`src/rtl/guard_add_pkg.sv`:
```
// Shared types and constants for the guarded-adder scheduler.
// Imported by guard_add_sched and rr_pick.
package guard_add_pkg;

    typedef enum logic [1:0] {
        IDLE  = 2'd0,
        ISSUE = 2'd1,
        RESP  = 2'd2
    } state_t;

    localparam int          DW_DEF   = 32;
    localparam int          STAT_W   = 32;
    localparam logic [31:0] STAT_MAX = 32'hFFFF_FFFF;

endpackage

```
`src/rtl/guard_add_sched_rr_pick.sv`:
```
// Combinational round-robin select: first valid requester
// at or after the pointer, searching with wrap-around.
module rr_pick
    import guard_add_pkg::*;
#(
    parameter int N  = 4,
    parameter int IW = 2
) (
    input  logic [N-1:0]  i_valid,
    input  logic [IW-1:0] i_ptr,
    output logic [N-1:0]  o_gnt,
    output logic [IW-1:0] o_idx,
    output logic          o_any
);

    // Rotating priority scan starting at the pointer
    always_comb begin
        int j;
        j     = 0;
        o_gnt = '0;
        o_idx = '0;
        o_any = 1'b0;
        for (int k = 0; k < N; k++) begin
            j = int'(i_ptr) + k;
            if (j >= N) begin
                j = j - N;
            end
            if (!o_any && i_valid[j]) begin
                o_any    = 1'b1;
                o_gnt[j] = 1'b1;
                o_idx    = IW'(j);
            end
        end
    end

endmodule

```
`src/rtl/guard_add_sched.sv`:
```
// Round-robin scheduler sharing one operand-guarded adder.
// Optional macro GUARD_ADD_STATS_EN adds stat_active/stat_idle counters.
module guard_add_sched
    import guard_add_pkg::*;
#(
    parameter int N_REQ = 4,
    parameter int DW    = DW_DEF
) (
    input  logic                       clk,
    input  logic                       rst_n,
    input  logic [N_REQ-1:0]           req_valid,
    output logic [N_REQ-1:0]           req_ready,
    input  logic [N_REQ*DW-1:0]        req_a,
    input  logic [N_REQ*DW-1:0]        req_b,
    output logic                       guard_en,
    output logic [DW-1:0]              op_a,
    output logic [DW-1:0]              op_b,
    input  logic [DW:0]                add_sum,
    output logic                       rsp_valid,
    input  logic                       rsp_ready,
    output logic [DW:0]                rsp_sum,
    output logic [$clog2(N_REQ)-1:0]   rsp_id
`ifdef GUARD_ADD_STATS_EN
    ,
    output logic [STAT_W-1:0]          stat_active,
    output logic [STAT_W-1:0]          stat_idle
`endif
);

    localparam int ID_W = $clog2(N_REQ);

    state_t            r_state;
    state_t            w_next;
    logic              w_grant;
    logic [ID_W-1:0]   r_ptr;
    logic [ID_W-1:0]   w_ptr_nxt;
    logic [N_REQ-1:0]  w_gnt;
    logic [ID_W-1:0]   w_idx;
    logic              w_any;
    logic [DW-1:0]     r_op_a;
    logic [DW-1:0]     r_op_b;
    logic [DW:0]       r_sum;
    logic [ID_W-1:0]   r_id;
    logic [DW-1:0]     w_sel_a;
    logic [DW-1:0]     w_sel_b;

    rr_pick #(
        .N  (N_REQ),
        .IW (ID_W)
    ) u_pick (
        .i_valid (req_valid),
        .i_ptr   (r_ptr),
        .o_gnt   (w_gnt),
        .o_idx   (w_idx),
        .o_any   (w_any)
    );

    assign w_sel_a   = req_a[int'(w_idx)*DW +: DW];
    assign w_sel_b   = req_b[int'(w_idx)*DW +: DW];
    assign w_ptr_nxt = (w_idx == ID_W'(N_REQ - 1)) ? '0
                     : w_idx + ID_W'(1);

    // Next-state logic; grants are only taken in IDLE
    always_comb begin
        w_next  = r_state;
        w_grant = 1'b0;
        unique case (r_state)
            IDLE: begin
                if (w_any) begin
                    w_grant = 1'b1;
                    w_next  = ISSUE;
                end
            end
            ISSUE: w_next = RESP;
            RESP: begin
                if (rsp_ready) begin
                    w_next = IDLE;
                end
            end
            default: w_next = IDLE;
        endcase
    end

    assign req_ready = w_grant ? w_gnt : '0;
    assign guard_en  = (r_state == ISSUE);
    assign rsp_valid = (r_state == RESP);
    assign op_a      = r_op_a;
    assign op_b      = r_op_b;
    assign rsp_sum   = r_sum;
    assign rsp_id    = r_id;

    // State register
    always_ff @(posedge clk) begin
        if (!rst_n) begin
            r_state <= IDLE;
        end else begin
            r_state <= w_next;
        end
    end

    // Operands move only on a grant so the adder inputs stay quiet
    always_ff @(posedge clk) begin
        if (!rst_n) begin
            r_op_a <= '0;
            r_op_b <= '0;
            r_id   <= '0;
            r_ptr  <= '0;
            r_sum  <= '0;
        end else begin
            if (w_grant) begin
                r_op_a <= w_sel_a;
                r_op_b <= w_sel_b;
                r_id   <= w_idx;
                r_ptr  <= w_ptr_nxt;
            end
            if (r_state == ISSUE) begin
                r_sum <= add_sum;
            end
        end
    end

`ifdef GUARD_ADD_STATS_EN
    logic [STAT_W-1:0] r_stat_active;
    logic [STAT_W-1:0] r_stat_idle;

    // Saturating activity / idle counters
    always_ff @(posedge clk) begin
        if (!rst_n) begin
            r_stat_active <= '0;
            r_stat_idle   <= '0;
        end else begin
            if (guard_en && (r_stat_active != STAT_MAX)) begin
                r_stat_active <= r_stat_active + STAT_W'(1);
            end
            if ((r_state == IDLE) && !(|req_valid)
                && (r_stat_idle != STAT_MAX)) begin
                r_stat_idle <= r_stat_idle + STAT_W'(1);
            end
        end
    end

    assign stat_active = r_stat_active;
    assign stat_idle   = r_stat_idle;
`endif

endmodule

```
`config.mk`:
```
export PLATFORM = ihp-sg13g2
export DESIGN_NAME = guard_add_sched
export DESIGN_NICKNAME = d
export VERILOG_FILES = /design/src/rtl/guard_add_pkg.sv /design/src/rtl/guard_add_sched_rr_pick.sv /design/src/rtl/guard_add_sched.sv
export SDC_FILE = /design/constraint.sdc
export NUM_CORES = 1
export LEC_CHECK = 0
export BUFFER_PORTS_ARGS = -buffer_cell sg13g2_buf_4
export CAP_MARGIN = 20
export CELL_PAD_IN_SITES_DETAIL_PLACEMENT = 1
export CELL_PAD_IN_SITES_GLOBAL_PLACEMENT = 2
export CORE_MARGIN = 35
export CORE_UTILIZATION = 31
export DETAILED_ROUTE_END_ITERATION = 7
export GPL_TIMING_DRIVEN = 0
export HOLD_SLACK_MARGIN = 0.1
export PLACE_DENSITY_LB_ADDON = 0.1
export SLEW_MARGIN = 20
export SYNTH_ARGS = -nofsm -noshare
export SYNTH_HDL_FRONTEND = slang
export SYNTH_SLANG_ARGS = --single-unit
```
`constraint.sdc`:
```
create_clock -name clk -period 2.1 [get_ports clk]
set_input_delay 0.105 -clock clk [delete_from_list [all_inputs] [get_ports clk]]
set_output_delay 0.105 -clock clk [all_outputs]
set_load 0.05 [all_outputs]
```
# Word-level counts from Yosys, hierarchy flattened
# Index checks and enable logic that the tools add are counted.
[totals]
register_bits = 103
input_bits = 296
output_inout_bits = 105
word_cells = 91
[classes]
n_addsub = 8
n_lt_le_gt_ge = 12
n_eq_ne = 5
shifts = 2
muxes = 43
bitwise = 3
reduce_logical = 12
[op_table]
columns = ["cell", "count"]
rows = [
  ["indexed part select 128 x 8 -> 32 bit", 2],
  [">= comparator 32 x 1 -> 1 bit, second input constant", 4],
  ["less-than comparator 32 x 4 -> 1 bit, second input constant", 4],
  ["two-way mux 32 bit", 4],
  [">= comparator 32 x 4 -> 1 bit, second input constant", 3],
  ["subtractor 32 x 4 -> 32 bit, second input constant", 3],
  ["two-way mux 4 bit", 5],
  ["two-way mux 1 bit", 18],
  ["two-way mux 2 bit", 7],
  ["OR 4 bit", 3],
  ["binary-select mux 1 bit (select 2 bit)", 4],
  ["demux 1 bit (select 2 bit)", 4],
  ["logical AND 1 bit", 7],
  ["adder 2 x 2 -> 3 bit, second input constant", 2],
  ["case mux 2 bit (3 select lines)", 1],
  ["== test 2 bit, second input constant", 2],
  ["inequality test 2 x 1 -> 1 bit, second input constant", 2],
  ["subtractor 2 x 3 -> 4 bit, second input constant", 1],
  ["adder 2 x 1 -> 3 bit, second input constant", 1],
  [">= comparator 2 x 3 -> 1 bit, second input constant", 1],
  ["zero test 1 bit", 3],
  ["adder 2 x 1 -> 2 bit, second input constant", 1],
  ["== test 2 x 1 -> 1 bit, second input constant", 1],
  ["zero test 2 bit", 1],
  ["AND reduction 2 bit", 1],
]

# Depth between registers and ports, before layout
# Gate-level depths: netlist of run 1.
[logic_depth]
word_depth = 18
ltp_mapped = 10
ltp_nobuf = 6

# By module
# Synthesis of run 1 repeated with hierarchy kept, for this count alone.
[unflattened]
hier_cells = 580
area_unflattened_um2 = 11485.1
[modules_own_cells]
columns = ["mod", "n_inst", "cells_each", "area_each_um2", "seq_area_each_um2"]
rows = [
  ["guard_add_sched", 1, 547, 11158.6, 5045.8],
  ["rr_pick", 1, 33, 326.6, 0.0],
]

# Worst setup path before layout of run 1
# Ideal clock, no wire load.
[synth_timing]
path_type = "register -> register"
from = "register r_ptr[1]"
to = "register r_op_a[11] (netlist: op_a[11])"
setup_time_ns = 0.122
arrival_time_ns = 1.158
t_required_ns = 1.978
path_slack_ns = 0.821
stages_incl_launch_ff = 10
path_buffers = 4
period_less_slack_ns = 1.279
path_cell_list = "dfrbpq_1 buf_8 mux2_1 a221oi_1 buf_8 buf_16 buf_16 mux2_1 a22oi_1 nand2_1"
[synth_via]
elab_chain_cells = 17
word_cells_on_any_way = 44
cone_classes = "add/sub (7); order compare (4); shift (1); mux (26); reduce/logical (6)"
[synth_lines]
columns = ["item", "line_no", "text"]
rows = [
  ["start: declaration", "guard_add_sched.sv:35", "logic [ID_W-1:0] r_ptr;"],
  ["start signal: assignment", "guard_add_sched.sv:114", "r_ptr <= w_ptr_nxt;"],
  ["parallel branches: the longest is 17 deep, another holds subtractor 32 x 4 -> 32 bit", "n/a", ""],
  ["end signal: assignment", "guard_add_sched.sv:111", "r_op_a <= w_sel_a;"],
  ["end: declaration", "guard_add_sched.sv:40", "logic [DW-1:0] r_op_a;"],
]
# Parallel ways; which one is timed is not known. The select of a mux whose other input is x is not followed.
# A chain may end at the register's enable or synchronous reset.

# Worst setup path after layout of run 1
[layout_timing]
from = "register r_ptr[1]"
to = "register r_op_a[4] (netlist: op_a[4])"
# The elaborated chain is that of the path after synthesis.

==> flow_metrics.py, run 1 <==
metrics = {
    "global_route": {
        "antenna_found_initial": 0,
        "grt_max_degree": 17,
        "grt_pass1_vias": 8351,
        "grt_first_pass_wirelength_microns": 76500,
        "grtUsageTotal_pct": 10.4,
        "overflow": 0,
    },
    "detailed_routing": {
        "drcViolationCount": 0,
        "dr.pass1.iters": 4,
        "wl_metal4_microns": 1700,
        "route.layer.metal2.wl_microns": 29500,
        "wl_metal3_microns": 24600,
        "detail_route.vias_per_cell": 5.32,
        "vias": 7463,
        "wirelength_microns": 55800,
        "post_drt_wl_per_cell_microns": 39.8,
        "drt_iter0_markers": 438,
        "drtAntennaViolNets": 0,
    },
    "synth": {
        "synth_seq_cells": 103,
        "ys_warn_count": 1,
        "synth_ff_type": "dfrbpq_1",
        "netlist_area_sq_um": 11600,
        "ys_seq_area_share_pct": 43.6,
        "ys_top_cells_by_area": "dfrbpq_1 44%, mux2_1 22%, nand2_1 5.6%",
        "synth_common_cells": "143 x mux2_1, 103 x dfrbpq_1, 89 x nand2_1",
        "avgSynthCellArea_sq_um": 18.9,
        "yosysTopAreaCell": "dfrbpq_1",
        "synth_most_common_cell": "mux2_1",
        "synth_cell_types": 26,
        "syn_inst": 611,
        "synth.top_cell.area_share_pct": 43.6,
    },
    "final_layout": {
        "final_util_pct": 62.7,
        "syn_to_final_growth_pct": 97.5,
        "drive_above_1_share_pct": 33.6,
        "antenna_cells": 0,
        "nets": 1693,
        "final_cell_area_sq_um": 22900,
        "fillers": 2227,
        "final_cells": 1404,
    },
    "die": {
        "num_rows": 50,
        "die_x_microns": 263,
        "start_util_pct": 31.7,
        "num_io_pins": 401,
        "die-area_sq_um": 69300,
        "taps": 0,
        "die_h_microns": 263,
        "core_sq_um": 36500,
    },
    "critical_path": {
        "crit_type": "reg -> reg",
        "worstSetupEndpointType": "flop",
        "required_ns": 2.28,
        "cp.arrival_ns": 2.15,
        "cp-start-kind": "flop",
        "critPathMaxFanout": 8,
    },
    "power": {
        "p_leak_nw": 982,
        "finalPower_mw": 7.64,
        "powerDensity_nw_per_um2": 334,
        "peakVddDrop_uv": 21100,
    },
    "clock_network": {
        "cts_max_level": 4,
        "cts.sinks": 103,
        "cts_tree": "built",
        "cts_buffers": 17,
        "cts_root_buffer": "buf_8",
        "postCtsSetupRepairBufs": 0,
        "clockBufferDepth": 2,
        "path_clk_slew_ns": 0.03,
        "clock_latency_ns": 0.31,
    },
    "sta": {
        "drv_slew": 0,
        "drv_fanout": 1,
        "setup_viol_count_final": 0,
        "whs_ns": 0.121,
        "fin_crit_ns": 1.97,
        "rsz0062_at_grt": "no",
        "hold_viol_final": 0,
        "max_slew_margin_pct": 88.3,
        "max_clock_freq_ghz": 0.508,
        "finClkSkew_ns": 0.0118,
        "tightest_slew_ns": 0.294,
        "period_share_pct": 93.8,
    },
    "outcome": {
        "violations": "fanout limit",
        "outcome": "complete, but fails checks",
    },
    "placed_design": {
        "post_dp_cell_area_sq_um": 18400,
        "dp_cells": 1158,
        "io_buffers": 396,
        "place.gp.congestion": 0.625,
        "post-dp-hpwl_microns": 42200,
    },
    "hold_path": {
        "hp-class": "in -> reg",
    },
    "run": {
        "cap_violations": 0,
    },
}
-- registers in the layout, indices dropped and copies added (netlist names) --
signal and flops:
r_state 2, op_b 32, op_a 32, rsp_sum 33, rsp_id 2, r_ptr 2
-- power breakdown --
part	internal [mW]	switching, mW	total [mW]
sequential	3.01	0.106	3.12
clock	1.15	0.635	1.79
combinational	1.47	1.26	2.73
total	5.64	2.01	7.64
-- final timing paths --
kind,slack [ns],start,to,cells past startpoint
max,0.13,r_ptr[1],op_a[4],10
min reg2reg,0.30,op_a[20],op_a[20],2
max reg2reg,0.13,r_ptr[1],op_a[4],10
min,0.12,req_b[46],op_b[14],4
-- critical path: stages (launching register included) --
cell and delay [ns]:
dfrbpq_1 0.19, buf_8 0.08, mux2_1 0.16, a221oi_1 0.20, buf_8 0.16, buf_4 0.11, buf_2 0.17, mux2_1 0.21
dlygate4sd3_1 0.39, a22oi_1 0.09, nand2_1 0.08
-- metrics by stage --
step                      worst slack [ns]  TNS (ns)
after global placement               0.649         0
after detailed placement           -0.0899     -1.29
final                                0.131         0
after CTS                           0.0511         0
after global routing                0.0122         0
after floorplan                      0.821         0
-- routing by layer --
| layer | global-route usage [%] | vias up | part of all wire, % |
|---|---|---|---|
| Metal2 | 25.9 | 3585 | 53 |
| Metal5 | 0 | - | 0 |
| Metal4 | 0.0797 | 0 | 3.0 |
| Metal1 | - | 3742 | - |
| Metal3 | 16.4 | 136 | 44 |
-- logic make-up (layout without fill, tap and decap cells) --
group	count (synthesis)	after routing	share of synthesized area, %
DFF	103	103	43.6
buffers and inverters	63	754	10.1
muxes	143	143	22.4
and+or+nand+nor	189	189	13.5
AOI/OAI and AO/OA	112	112	10.3
other	1	103	0.0627
-- placed cells by master, fill, tap and decap left out, types with 7 or more instances in the layout --
master	instances
and2_1	36
a21oi_1	7
dfrbpq_1	103
tiehi	103
buf_2	15
o21ai_1	36
mux2_1	143
buf_1	48
a221oi_1	13
inv_1	16
nand2_1	89
a22oi_1	55
nand3_1	22
nand2b_1	22
buf_8	22
buf_16	24
dlygate4sd3_1	220
buf_4	409
-- repair_timing --
item	in CTS	in global routing
hold endpoints to repair	90	0
gates cloned	0	0
hold buffers	221	0
gates resized for setup	3	13
pin swaps	0	1
endpoints found under the setup margin	31	31
-- area by class of cell --
class                   instances  area, sq um  area share (%)
plain buffers                  56         1130            4.94
clock buffers                  17          749            3.28
clock inverters                 9         49.0           0.214
inverters                       7         38.1           0.167
multi-input cells             444         5350            23.4
flip-flops and latches        103         5050            22.1
tie cells                     103          748            3.27
repair buffers                665         9740            42.6
(Power assumes the default switching activity.)
==> run 2: changes to the inputs <==
--- a/config.mk
+++ b/config.mk
@@ -15,6 +15,7 @@
 export GPL_TIMING_DRIVEN = 0
 export HOLD_SLACK_MARGIN = 0.1
 export PLACE_DENSITY_LB_ADDON = 0.1
+export SETUP_SLACK_MARGIN = 0.5
 export SLEW_MARGIN = 20
 export SYNTH_ARGS = -nofsm -noshare
 export SYNTH_HDL_FRONTEND = slang
==> flow_metrics.py, run 2 (synthesis results as in run 1) <==
metrics = {
    "critical_path": {
        "cp_slowest_stage_delay_ns": 0.20,
        "crit_type": "reg -> reg",
        "critPathMostFrequentCell": "buf_16",
        "worstSetupEndpointType": "flop",
        "path_cells": "buf_8, mux2_1, a221oi_1, buf_8, buf_16, buf_16, buf_1, buf_16, buf_4, mux2_1, nand2_1, nand2_1",
        "required_ns": 2.28,
        "cp.arrival_ns": 1.82,
        "reg2reg_from": "r_ptr[1]",
        "cp-start-kind": "flop",
        "critPathMaxFanout": 8,
        "cp-startpoint": "r_ptr[1]",
        "cp_slowest_cell": "mux2_1",
    },
    "sta": {
        "rsz0062_at_grt": "yes",
        "fin_crit_ns": 1.64,
        "period_share_pct": 78.0,
        "max_clock_freq_ghz": 0.610,
        "drv_fanout": 1,
        "finClkSkew_ns": 0.00237,
        "max_slew_margin_pct": 90.1,
        "setup_viol_count_final": 0,
        "tightest_slew_ns": 0.248,
        "drv_slew": 0,
        "whs_ns": 0.117,
        "worst_slack_ns": 0.461,
        "hold_viol_final": 0,
    },
    "detailed_routing": {
        "wl_metal3_microns": 25300,
        "drcViolationCount": 0,
        "wl_metal4_microns": 2060,
        "vias": 7781,
        "post_drt_wl_per_cell_microns": 41.7,
        "drt_iter0_markers": 397,
        "detail_route.vias_per_cell": 5.49,
        "wirelength_microns": 59100,
        "route.layer.metal2.wl_microns": 31700,
        "drtAntennaViolNets": 0,
        "dr.pass1.iters": 5,
    },
    "global_route": {
        "grt_first_pass_wirelength_microns": 79000,
        "grt_pass1_vias": 8484,
        "overflow": 0,
        "grt_max_degree": 17,
        "grtUsageTotal_pct": 10.7,
        "antenna_found_initial": 0,
    },
    "clock_network": {
        "cts_buffers": 17,
        "cts_max_level": 4,
        "cts_tree": "built",
        "clockBufferDepth": 2,
        "cts_root_buffer": "buf_8",
        "cts.sinks": 103,
        "clock_latency_ns": 0.30,
        "path_clk_slew_ns": 0.03,
    },
    "placed_design": {
        "post-dp-hpwl_microns": 42200,
        "place.gp.congestion": 0.625,
        "dpl_worst_slack_ns": -0.0899,
        "io_buffers": 396,
        "post_dp_cell_area_sq_um": 18400,
    },
    "hold_path": {
        "hp-start": "req_a[118]",
        "hp-class": "in -> reg",
    },
    "die": {
        "die_x_microns": 263,
        "core_sq_um": 36500,
        "die-area_sq_um": 69300,
        "die_h_microns": 263,
        "num_rows": 50,
        "start_util_pct": 31.7,
        "taps": 0,
        "num_io_pins": 401,
    },
    "final_layout": {
        "drive_above_1_share_pct": 35.2,
        "final_cell_mix": "417 x buf_4, 222 x dlygate4sd3_1, 143 x mux2_1, 103 x dfrbpq_1, 103 x tiehi",
        "nets": 1706,
        "final_cell_area_sq_um": 23300,
        "antenna_cells": 0,
        "largest_reg_flops": 33,
        "final_common_cell": "buf_4",
        "syn_to_final_growth_pct": 101,
    },
    "power": {
        "finalPower_mw": 7.70,
        "powerDensity_nw_per_um2": 331,
        "peakVddDrop_uv": 21700,
        "p_leak_nw": 969,
    },
    "outcome": {
        "outcome": "complete, but fails checks",
        "violations": "fanout limit",
    },
    "run": {
        "cap_violations": 0,
    },
}
run 2: cell types whose count changed in the layout (fill, tap and decap cells not counted), moves of 2 or more:
| cell | delta |
|---|---|
| buf_8 | +9 |
| buf_4 | +8 |
| buf_2 | +4 |
| buf_16 | +3 |
| buf_1 | -13 |
| dlygate4sd3_1 | +2 |
run 2: per-stage QoR:
| stage | setup TNS (ns) | util, % | instances |
|---|---|---|---|
| 5_1_grt | 0 | 63.9 | 1417 |
| 2_1_floorplan | 0 | - | 713 |
| 3_3_place_gp | 0 | 49.5 | 1109 |
| 6_report | 0 | 63.9 | 1417 |
| 4_1_cts | 0 | 63.5 | 1412 |
| 3_5_place_dp | -1.29 | 50.5 | 1158 |
run 2: worst paths after layout:
check,endpoint,slack (ns),cells past startpoint
worst min register to register,op_b[21],0.30,2
worst min-delay path,op_a[22],0.12,4
worst max-delay path,op_b[5],0.46,12
worst max register to register,op_b[5],0.46,12
run 2: worst max-delay path: cells and delay by family (launching register included):
family	cells	cell delay [ns]
AOI/OAI and AO/OA	1	0.19
buffers and inverters	7	0.67
DFF	1	0.19
muxes	2	0.35
and+or+nand+nor	2	0.11
run 2: per-layer routing:
metal	track usage (%)	vias up	share of wire, %
Metal5	0	-	0.025
Metal4	0.601	2	3.5
Metal3	16.5	206	43
Metal2	26.8	3808	54
Metal1	-	3765	-
run 2: report_power, final:
part | internal, mW | switching [mW]
logic | 1.49 | 1.30
clock network | 1.15 | 0.628
registers | 3.01 | 0.108
run 2: layout make-up:
cell class                 instances  area (sq um)
inverter                           7          39.9
fill                            2204         13200
clock inverter                     9          49.0
multi-input combinational        444          5360
timing repair buffer             678         10100
sequential                       103          5050
tie                              103           748
buffer                            56          1160
clock buffer                      17           749
run 2: repair_timing:
item,in CTS,in global routing
setup endpoints to repair,66,61
pin swaps,2,8
hold endpoints to repair,90,1
resized for setup,54,20
gates cloned,0,0
setup buffers,7,4
hold buffers,221,1
